==> src/rtl/seg7_scan_mux.sv <==
// rtl/seg7_scan_mux.sv - time-multiplexed 7-segment scanner with per-frame snapshot and inter-digit blanking
// Optional: define SEG7_SCAN_DIM_EN to add brightness_i PWM dimming during DRIVE.
module seg7_scan_mux #(
    parameter int NUM_OF_DISPLAYS = 6,
    parameter int SCAN_DIV        = 1000,
    parameter int BLANK_CYCLES    = 4
) (
    input  logic                               clk_i,
    input  logic                               rst_ni,
    input  logic                               en_i,
`ifdef SEG7_SCAN_DIM_EN
    input  logic [3:0]                         brightness_i,
`endif
    input  logic [NUM_OF_DISPLAYS*8-1:0]       seg7_i,
    output logic [NUM_OF_DISPLAYS-1:0]         an_o,
    output logic [7:0]                         seg_o,
    output logic [$clog2(NUM_OF_DISPLAYS)-1:0] digit_o,
    output logic                               frame_o
);

    localparam int DW = $clog2(NUM_OF_DISPLAYS);
    localparam int TW = $clog2(SCAN_DIV);
    localparam logic [TW-1:0] T_LAST       = TW'(SCAN_DIV - 1);
    localparam logic [TW-1:0] T_BLANK_LAST = TW'(BLANK_CYCLES - 1);
    localparam logic [DW-1:0] D_LAST       = DW'(NUM_OF_DISPLAYS - 1);

    typedef enum logic [1:0] {S_IDLE, S_BLANK, S_DRIVE} state_t;
    localparam state_t S_FIRST = (BLANK_CYCLES == 0) ? S_DRIVE : S_BLANK;

    state_t                       state_q;
    logic [DW-1:0]                digit_q;
    logic [TW-1:0]                timer_q;
    logic [NUM_OF_DISPLAYS*8-1:0] snap_q;
    logic [NUM_OF_DISPLAYS-1:0]   an_q, an_d;
    logic [7:0]                   seg_q, seg_d;
    logic                         frame_q;
    logic                         lit_d;

`ifdef SEG7_SCAN_DIM_EN
    logic [3:0] pwm_q;
    assign lit_d = (brightness_i == 4'hF) || (pwm_q < brightness_i);
`else
    assign lit_d = 1'b1;
`endif

    // Outputs follow the registered state one cycle later; en_i low blanks at once.
    always_comb begin
        an_d  = '1;
        seg_d = 8'hFF;
        if (en_i && state_q == S_DRIVE) begin
            seg_d = ~snap_q[int'(digit_q)*8 +: 8];
            if (lit_d) begin
                an_d[digit_q] = 1'b0;
            end
        end
    end

    always_ff @(posedge clk_i) begin
        if (!rst_ni) begin
            state_q <= S_IDLE;
            digit_q <= '0;
            timer_q <= '0;
            snap_q  <= '0;
            an_q    <= '1;
            seg_q   <= 8'hFF;
            frame_q <= 1'b0;
`ifdef SEG7_SCAN_DIM_EN
            pwm_q   <= '0;
`endif
        end else begin
            an_q    <= an_d;
            seg_q   <= seg_d;
            frame_q <= 1'b0;
            if (!en_i) begin
                state_q <= S_IDLE;
                digit_q <= '0;
                timer_q <= '0;
            end else begin
                case (state_q)
                    S_IDLE: begin
                        snap_q  <= seg7_i;
                        digit_q <= '0;
                        timer_q <= '0;
                        frame_q <= 1'b1;
                        state_q <= S_FIRST;
`ifdef SEG7_SCAN_DIM_EN
                        pwm_q   <= '0;
`endif
                    end
                    S_BLANK: begin
                        timer_q <= timer_q + 1'b1;
                        if (timer_q == T_BLANK_LAST) begin
                            state_q <= S_DRIVE;
`ifdef SEG7_SCAN_DIM_EN
                            pwm_q   <= '0;
`endif
                        end
                    end
                    S_DRIVE: begin
`ifdef SEG7_SCAN_DIM_EN
                        pwm_q <= pwm_q + 1'b1;
`endif
                        if (timer_q == T_LAST) begin
                            timer_q <= '0;
                            state_q <= S_FIRST;
`ifdef SEG7_SCAN_DIM_EN
                            pwm_q   <= '0;
`endif
                            if (digit_q == D_LAST) begin
                                digit_q <= '0;
                                snap_q  <= seg7_i;
                                frame_q <= 1'b1;
                            end else begin
                                digit_q <= digit_q + 1'b1;
                            end
                        end else begin
                            timer_q <= timer_q + 1'b1;
                        end
                    end
                    default: state_q <= S_IDLE;
                endcase
            end
        end
    end

    assign an_o    = an_q;
    assign seg_o   = seg_q;
    assign digit_o = digit_q;
    assign frame_o = frame_q;

endmodule

==> config.mk <==
export PLATFORM = asap7
export DESIGN_NAME = seg7_scan_mux
export DESIGN_NICKNAME = d
export VERILOG_FILES = /design/src/rtl/seg7_scan_mux.sv
export SDC_FILE = /design/constraint.sdc
export NUM_CORES = 1
export LEC_CHECK = 0
export BUFFER_PORTS_ARGS = -buffer_cell BUFx2_ASAP7_75t_R
export CAP_MARGIN = 20
export CORE_MARGIN = 2.5
export CORE_UTILIZATION = 30
export CORNER = BC
export CTS_CLUSTER_SIZE = 14
export DETAILED_ROUTE_END_ITERATION = 8
export PLACE_DENSITY_LB_ADDON = 0.25
export SLEW_MARGIN = 20
export SYNTH_ARGS = -nofsm -noshare
export SYNTH_HDL_FRONTEND = slang
export SYNTH_SLANG_ARGS = --single-unit
==> constraint.sdc <==
# times in ps, capacitances in fF
create_clock -name clk_i -period 590 [get_ports clk_i]
set_input_delay 29.5 -clock clk_i [delete_from_list [all_inputs] [get_ports clk_i]]
set_output_delay 29.5 -clock clk_i [all_outputs]
set_load 0.5 [all_outputs]
==> out/metrics.yaml, run 1 <==
run_status:
  outcome: "finished, final reports clean"
timing:
  min_period_ps: 333
  setup_ws_ps: 257
  whs_ps: 10.7
  fin_worst_skew_ps: 3.31
  drv_slew: 0
  finalHoldViolations: 0
  rsz0062_at_grt: "false"
  fmax_ghz: 3.00
  tns_ps: 0
  finalCritPeriodShare_pct: 56.5
  max_slew_margin_pct: 54.8
  setup_viol: 0
  worstMarginPinSlew_ps: 145
synth:
  synth_most_common_cell: "AO21x1"
  ys_types: 31
  synthArstFlopShare_pct: 0
  synth.ff_latch_count: 78
  syn-cell-area_um2: 53.9
  syn_inst: 436
  yosys-top-cells-count: "AO21x1 (83), INVx1 (80), DFFHQNx1 (78)"
  synth_area_per_cell_um2: 0.124
  ys_seq_area_share_pct: 42.2
  synthFlopType: "DFFHQNx1"
  synth_nets: 487
  yosys.area.top_type_share_pct: 42.2
  synth.area.top_cells: "DFFHQNx1 (42%), AO21x1 (13%), OA211x2 (13%)"
  yosysWarningCount: 1
  yosys.area.top_type: "DFFHQNx1"
drt:
  m4_length_um: 109
  drt_iter0_drc: 72
  m2Wirelength_um: 521
  vias: 4084
  ant_nets: 0
  viasPerCell: 6.47
  drt-wirelength-per-cell_um: 2.06
  drcViolationCount: 0
  routed_wl_mm: 1.30
  drtPass1Iterations: 3
  dr_wl_m3_um: 591
critical_path:
  r2r_start: "timer_q[0]"
  worstPathMaxFanout: 50
  critPathArrivalTime_ps: 372
  crit_start: "timer_q[0]"
  ff2ff_path_depth: 5
  crit_chain: "NOR3x2, AND5x2, AO21x2, NAND2x2, OA211x2"
  crit_end: "snap_q[22]"
  worst-setup-path-type: "reg2reg"
  critPathRequiredTime_ps: 629
  rr_endpoint: "snap_q[22]"
  cp_slowest_stage_delay_ps: 90
  crit_path_end_kind: "register"
  cp_slowest_cell: "NAND2x2"
  worstSetupStartpointType: "register"
  reg2reg_slack_ps: 257
clock_tree:
  cts.sinks: 78
  cts_buffers: 9
  cts_setup_buffers: 0
  cts_tree: "done"
  clock-root-buffer: "BUFx4"
  cts_buffer_depth: 2
  clkSlewWorstSetupHoldPaths_ps: 21
  worstSkewPairLatency_ps: 49
  cts_max_level: 3
  cts_resized: 0
grt:
  grt.m4_usage_pct: 2.23
  grt.m2_usage_pct: 9.81
  gr-usage-m3_pct: 8.52
  grt_overflow: 0
  top_usage_layer: "M2"
  grtUsageTotal_pct: 4.57
  grt_first_pass_wirelength_mm: 1.98
  grt_pass1_vias: 3778
  grt_max_degree: 51
placed_design:
  post_dp_cell_area_um2: 58.7
  numPlacedInstances: 567
  place_ws_ps: 269
  gp_congestion: 0.523
  io_buffer_count: 68
  dp_hpwl_um: 895
finish:
  postLayoutCellArea_um2: 64.0
  layout.cells.non_filler: 631
  synthToLayoutAreaGrowth_pct: 18.8
  n_antenna_cell: 0
  nets: 581
  layout-drive-gt1-share_pct: 40.7
flow_run:
  maxCapViolations: 0
floorplanning:
  ios: 69
  die_area_um2: 339
  die_y_um: 18.4
  fp.dieW_um: 18.4
  rows: 48
  placeableCoreArea_um2: 173
  initial_utilization_pct: 31.2
power:
  p_leak_nw: 38.1
  peakVddDrop_v: 0.00172
  power.density_nw_per_um2: 6480
min_path:
  hp-class: "in2reg"
-- routing by layer --
metal  part of all wire [%]  vias up
M7                        0        -
M1                        -     1662
M6                        0        0
M2                       40     2166
M4                      8.4       50
M3                       45      206
M5                      6.0        0
-- stage by stage --
| step | util, % | power [mW] |
|---|---|---|
| floorplan | - | 0.263 |
| global placement | 33.9 | 0.273 |
| detailed placement | 33.9 | 0.273 |
| CTS | 36.6 | 0.415 |
| global route | 37.0 | 0.425 |
| finish | 37.0 | 0.415 |
-- report_power, final --
part / leakage, nW / total, mW / internal (mW) / switching [mW]
sequential: 12.1 / 0.215 / 0.209 / 0.00537
clock: 1.46 / 0.142 / 0.0711 / 0.0707
combinational: 24.5 / 0.0581 / 0.0345 / 0.0235
-- layout by cell type, fill, tap and decap left out, drive strengths merged, types with 3 or more instances in the layout --
master	n
BUF	132
AO21	88
INV	82
DFFHQN	78
OA211	58
NOR2	24
AND3	12
NAND2	12
AND2	8
AOI22	8
OR3	7
OR2	4
OA21	4
AND4	4
AO32	3
AND5	3
-- cell families (layout without fill, tap and decap cells) --
family,after synthesis,count (layout),synth area share (%)
xor gates and xnor gates,2,2,0.595
DFF,78,78,42.2
and+or+nand+nor,77,77,13.7
buffers and inverters,115,214,12.3
AOI/OAI and AO/OA,164,164,31.2
-- worst min-delay path by stage --
stage,start,to,slack [ps],cells past startpoint
finish,seg7_i[44],snap_q[44],11,3
global route,seg7_i[18],snap_q[18],9,3
CTS,seg7_i[23],snap_q[23],0.02,2
detailed placement,snap_q[39],seg_o[7],51,3
global placement,snap_q[39],seg_o[7],51,3
floorplan,seg7_i[0],snap_q[0],41,1
-- worst max-delay path: cells and delay by family (launching register included) --
kind	cells	cell delay, ps
DFF	1	65
AOI/OAI and AO/OA	2	95
and+or+nand+nor	3	137
-- registers in the layout (all words and copies together) (netlist names) --
register / cells
frame_o: 1
state_q: 2
seg_o: 8
an_o: 6
timer_q: 10
digit_o: 3
snap_q: 48
-- repair_timing --
action	in CTS	in global routing
hold endpoints to repair	38	10
setup endpoints to repair	0	0
hold buffers	38	10
-- layout make-up --
cell class	count	area, um2
clock buffer	14	1.69
clock inverter	2	0.146
fill	878	109
inverter	80	3.50
multi-input combinational	243	24.5
sequential	78	22.7
tap	96	2.80
timing repair buffer	118	8.63
(Power assumes the default switching activity.)
==> inputs of run 2 (changes only) <==
ABC_AREA = 1   (was default)
clock period = 339 ps   (was 590 ps; I/O delays follow)
==> out/metrics.yaml, run 2 <==
clock_tree:
  cts_setup_buffers: 0
  postCtsHoldBufs: 96
  cts_buffer_depth: 2
  cts_resized: 0
  cts_max_level: 3
  cts.sinks: 78
  clock-root-buffer: "BUFx4"
  clkSlewWorstSetupHoldPaths_ps: 18
  cts_buffers: 9
  worstSkewPairLatency_ps: 49
  cts_tree: "done"
timing:
  drv_slew: 0
  whs_ps: 3.09
  finalHoldViolations: 0
  fin_worst_skew_ps: 4.10
  max_slew_margin_pct: 61.9
  min_period_ps: 252
  tns_ps: 0
  rsz0062_at_grt: "false"
  setup_viol: 0
  worstMarginPinSlew_ps: 122
  fmax_ghz: 3.97
  finalCritPeriodShare_pct: 74.4
power:
  power.density_nw_per_um2: 10700
  p_leak_nw: 45.3
  total_power_mw: 0.798
  peakVddDrop_v: 0.00229
finish:
  layout_commonest_cell: "BUFx2"
  mostFrequentLayoutCells: "BUFx2 (166), DFFHQNx1 (78), OAI21x1 (59)"
  max_flop_register: "snap_q"
  nets: 658
  synthToLayoutAreaGrowth_pct: 23.8
  n_antenna_cell: 0
  layout-drive-gt1-share_pct: 47.7
  largest_register_ff_count: 48
synth:
  synth_compound_area_share_pct: 24.4
  synth_comb_area_leader: "simple AND/OR/NAND/NOR gates"
  synthFlopType: "DFFHQNx1"
  synth_area_per_cell_um2: 0.134
  synth_most_common_cell: "DFFHQNx1"
  syn-cell-area_um2: 60.2
  yosys-top-cells-count: "DFFHQNx1 (78), OAI21x1 (59), AO21x1 (57)"
  synth_xor_area_share_pct: 0.533
  synthArstFlopShare_pct: 0
  ys_types: 29
  yosys.area.top_type_share_pct: 37.8
  syn_inst: 451
  yosysWarningCount: 1
  ys_seq_area_share_pct: 37.8
  synthSimpleGateAreaFrac_pct: 28.1
  synth.area.top_cells: "DFFHQNx1 (38%), OAI21x1 (11%), NOR2x2 (10%)"
  yosys.area.top_type: "DFFHQNx1"
  synthAdderAreaFrac_pct: 0
  synth.ff_latch_count: 78
  synth_nets: 502
grt:
  grt_first_pass_wirelength_mm: 2.03
  grt_overflow: 0
  grtUsageTotal_pct: 4.33
  grt_max_degree: 39
  grt_pass1_vias: 4168
  gr-usage-m3_pct: 8.42
  grt.m4_usage_pct: 1.69
  grt.m2_usage_pct: 9.01
  top_usage_layer: "M2"
drt:
  ant_nets: 0
  drt_iter0_drc: 99
  drcViolationCount: 0
  routed_wl_mm: 1.27
  vias: 4070
  drtPass1Iterations: 4
  viasPerCell: 5.70
  drt-wirelength-per-cell_um: 1.78
min_path:
  min_from: "rst_ni"
  hp-class: "in2reg"
  holdPathEnd: "snap_q[17]"
  holdPathStages: 3
flow_run:
  maxCapViolations: 0
critical_path:
  cp_slowest_cell: "DFFHQNx1"
  crit_chain: "INVx3, NOR2x2, OAI21x1, NAND3x2, BUFx6f, OAI21x1, NOR2x2"
  worst-setup-path-type: "reg2reg"
  worstSetupStartpointType: "register"
  critPathRequiredTime_ps: 378
  rr_endpoint: "snap_q[19]"
  reg2reg_slack_ps: 87
  cp_slowest_stage_delay_ps: 67
  critPathArrivalTime_ps: 292
  worstPathMaxFanout: 38
  r2r_start: "state_q[0]"
  ff2ff_path_depth: 7
  crit_path_end_kind: "register"
floorplanning:
  initial_utilization_pct: 31.0
  fp.dieW_um: 19.2
  die_y_um: 19.2
  die_area_um2: 367
  placeableCoreArea_um2: 194
  ios: 69
  rows: 51
placed_design:
  gp_congestion: 0.520
  dp_hpwl_um: 972
  io_buffer_count: 68
run_status:
  outcome: "finished, final reports clean"
run 2: changes by cell type after synthesis, sizes merged, moves of 30 or more:
cell / before / now
AO21: 88 / 57
OA211: 58 / 1
NOR2: 24 / 67
AND2: 8 / 51
INV: 80 / 50
OAI21: 1 / 59
run 2: logic make-up (layout without fill, tap and decap cells):
| family | Yosys count | in the layout |
|---|---|---|
| xor gates and xnor gates | 2 | 2 |
| and+or+nand+nor | 158 | 158 |
| AOI/OAI and AO/OA | 138 | 138 |
| DFF | 78 | 78 |
| buffers and inverters | 75 | 236 |
run 2: area by class of cell:
cell class	count	area, um2
multi-input cells	298	32.0
flip-flops and latches	78	22.7
clock buffers	15	1.97
inverters	50	2.26
well taps	102	2.97
repair buffers	170	12.6
fillers	956	119
clock inverters	1	0.0729
run 2: metrics by stage:
| stage | utilization (%) | worst slack (ps) | instance area (um2) | instances |
|---|---|---|---|---|
| 6_report | 38.4 | 86.8 | 74.6 | 714 |
| 5_1_grt | 38.4 | 74.5 | 74.6 | 714 |
| 4_1_cts | 38.4 | 90.7 | 74.6 | 714 |
| 3_5_place_dp | 33.8 | 89.6 | 65.6 | 602 |
| 3_3_place_gp | 33.8 | 93.9 | 65.6 | 602 |
| 2_1_floorplan | - | 134 | 60.2 | 451 |
run 2: worst max-delay path by stage:
stage | startpoint | to | slack (ps)
6_report | state_q[0] | snap_q[19] | 87
5_1_grt | state_q[0] | snap_q[12] | 75
4_1_cts | state_q[0] | snap_q[18] | 91
3_5_place_dp | state_q[0] | snap_q[19] | 90
3_3_place_gp | state_q[0] | snap_q[19] | 94
2_1_floorplan | timer_q[0] | snap_q[28] | 134
run 2: per-layer routing:
metal	wire length [um]	up-vias
M7	0	-
M6	0	0
M5	77	0
M4	80	53
M3	599	138
M2	517	2114
M1	-	1765
run 2: report_power, final:
part	total (mW)	leakage, nW	internal, mW	switching [mW]
Sequential	0.377	12.1	0.366	0.0106
Combinational	0.154	31.5	0.0790	0.0749
Clock	0.268	1.68	0.145	0.123
Total	0.798	45.3	0.590	0.208
run 2: worst max-delay path, delay by kind of cell, from the launching register on:
kind                   cells  cell delay [ps]
DFF                        1               67
and+or+nand+nor            3               68
AOI/OAI and AO/OA          2               46
buffers and inverters      2               47
==> inputs of run 3 (changes only) <==
clock period = 210 ps   (was 339 ps; I/O delays follow)
==> out/metrics.yaml, run 3 (synthesis gave the netlist of run 2 again) <==
critical_path:
  path_buf_inv: 2
  worstSetupStartpointType: "register"
  worst-setup-path-type: "reg2reg"
  crit_path_end_kind: "register"
  cp_slowest_stage_delay_ps: 50
  critPathRequiredTime_ps: 251
  crit_chain: "NOR2x1, NAND3x1, OAI21x1, NAND3x2, BUFx4f, OAI21x1, NOR2x2, BUFx2"
  crit_top_cell: "OAI21x1"
  critPathTopFamily: "simple AND/OR/NAND/NOR gates"
  worstPathMaxFanout: 17
  critPathArrivalTime_ps: 246
  cp_slowest_cell: "DFFHQNx1"
clock_tree:
  clkSlewWorstSetupHoldPaths_ps: 21
  clock-root-buffer: "BUFx4"
  cts_buffers: 9
  cts_buffer_depth: 2
  worstSkewPairLatency_ps: 49
  cts_tree: "done"
  cts_max_level: 3
  cts.sinks: 78
power:
  peakVddDrop_v: 0.00376
  p_leak_nw: 50.3
  seqPwrFrac_pct: 44.0
  p_switching_mw: 0.360
  swShare_pct: 26.1
  power.density_nw_per_um2: 17200
  internal_power_mw: 1.02
  combPwrFrac_pct: 20.4
  power_frac_clock_pct: 35.6
drt:
  viasPerCell: 5.68
  drt-wirelength-per-cell_um: 1.73
  drcViolationCount: 0
  ant_nets: 0
  routed_wl_mm: 1.35
  drtPass1Iterations: 3
  drt_iter0_drc: 108
  vias: 4422
placed_design:
  gp_congestion: 0.537
  post_dp_cell_area_um2: 66.7
  io_buffer_count: 68
  dp_hpwl_mm: 1.02
finish:
  synthToLayoutAreaGrowth_pct: 33.1
  largest_register_ff_count: 48
  nets: 724
  layout_commonest_cell: "BUFx2"
  max_flop_register: "snap_q"
  postLayoutCellArea_um2: 80.1
  mostFrequentLayoutCells: "BUFx2 (215), DFFHQNx1 (77), OAI21x1 (59)"
  layout-drive-gt1-share_pct: 52.9
  n_antenna_cell: 0
timing:
  max_slew_margin_pct: 61.5
  drv_slew: 0
  min_period_ps: 205
  fmax_ghz: 4.88
  rsz0062_at_grt: "true"
  worstMarginPinSlew_ps: 123
  finalCritPeriodShare_pct: 97.6
  whs_ps: 8.16
  fin_worst_skew_ps: 3.70
  finalHoldViolations: 0
  setup_viol: 0
run_status:
  outcome: "finished, final reports clean"
grt:
  grtUsageTotal_pct: 4.53
  grt_overflow: 0
  grt_max_degree: 49
  grt_pass1_vias: 4299
  grt_first_pass_wirelength_mm: 2.13
floorplanning:
  die_y_um: 19.2
  initial_utilization_pct: 31.0
  rows: 51
  die_area_um2: 367
  fp.dieW_um: 19.2
  ios: 69
  placeableCoreArea_um2: 194
min_path:
  hp-class: "in2reg"
flow_run:
  maxCapViolations: 0
run 3: changes by cell type in the layout (fill, tap and decap cells not counted), sizes merged:
cell / delta
INV: +1
BUF: +64
run 3: through the flow:
stage                     total power [mW]  setup TNS (ps)  utilization, %  instances  setup WS (ps)
final                                 1.38               0            41.3        779           4.99
after global routing                  1.42           -71.4            41.3        779          -4.69
after CTS                             1.37               0            40.3        756           2.96
after detailed placement             0.842               0            34.3        614           11.5
after global placement               0.841               0            34.3        614           15.3
after floorplan                      0.814               0               -        451           4.70
run 3: power groups by stage:
stage	logic, mW	registers, mW	clock network [mW]
finish	0.282	0.607	0.491
detailed placement	0.214	0.628	0
global placement	0.213	0.628	0
global route	0.294	0.608	0.514
CTS	0.271	0.607	0.496
floorplan	0.190	0.625	0
run 3: final timing paths:
kind | endpoint | slack (ps) | depth (start not counted) | start
worst min-delay path | state_q[0] | 8 | 4 | en_i
worst max register to register | snap_q[5] | 5 | 8 | timer_q[9]
worst max-delay path | snap_q[5] | 5 | 8 | timer_q[9]
worst min register to register | frame_o | 44 | 2 | state_q[0]
run 3: final cells by class:
type / instances / area, um2
Sequential cell: 78 / 22.8
Multi-Input combinational cell: 298 / 32.0
Tap cell: 102 / 2.97
Timing Repair Buffer: 236 / 17.8
Clock buffer: 13 / 2.14
Clock inverter: 2 / 0.190
Inverter: 50 / 2.26
Fill cell: 993 / 114
run 3: tightest hold or removal path, stage by stage:
cell and delay, ps:
BUFx2 11, BUFx2 13, AND2x2 21, OA21x2 15
run 3: layer usage:
metal	share of wire [%]	GRT usage, %	wire, um
M7	0	0	0
M3	47	8.64	627
M5	6.1	2.02	82
M4	5.6	1.47	75
M6	0	0	0
M2	42	9.97	562
run 3: what timing repair did:
action,in CTS,in global routing
hold buffers,127,20
gates resized for setup,0,4
setup endpoints to repair,0,21
hold endpoints to repair,53,20
setup buffers,0,2
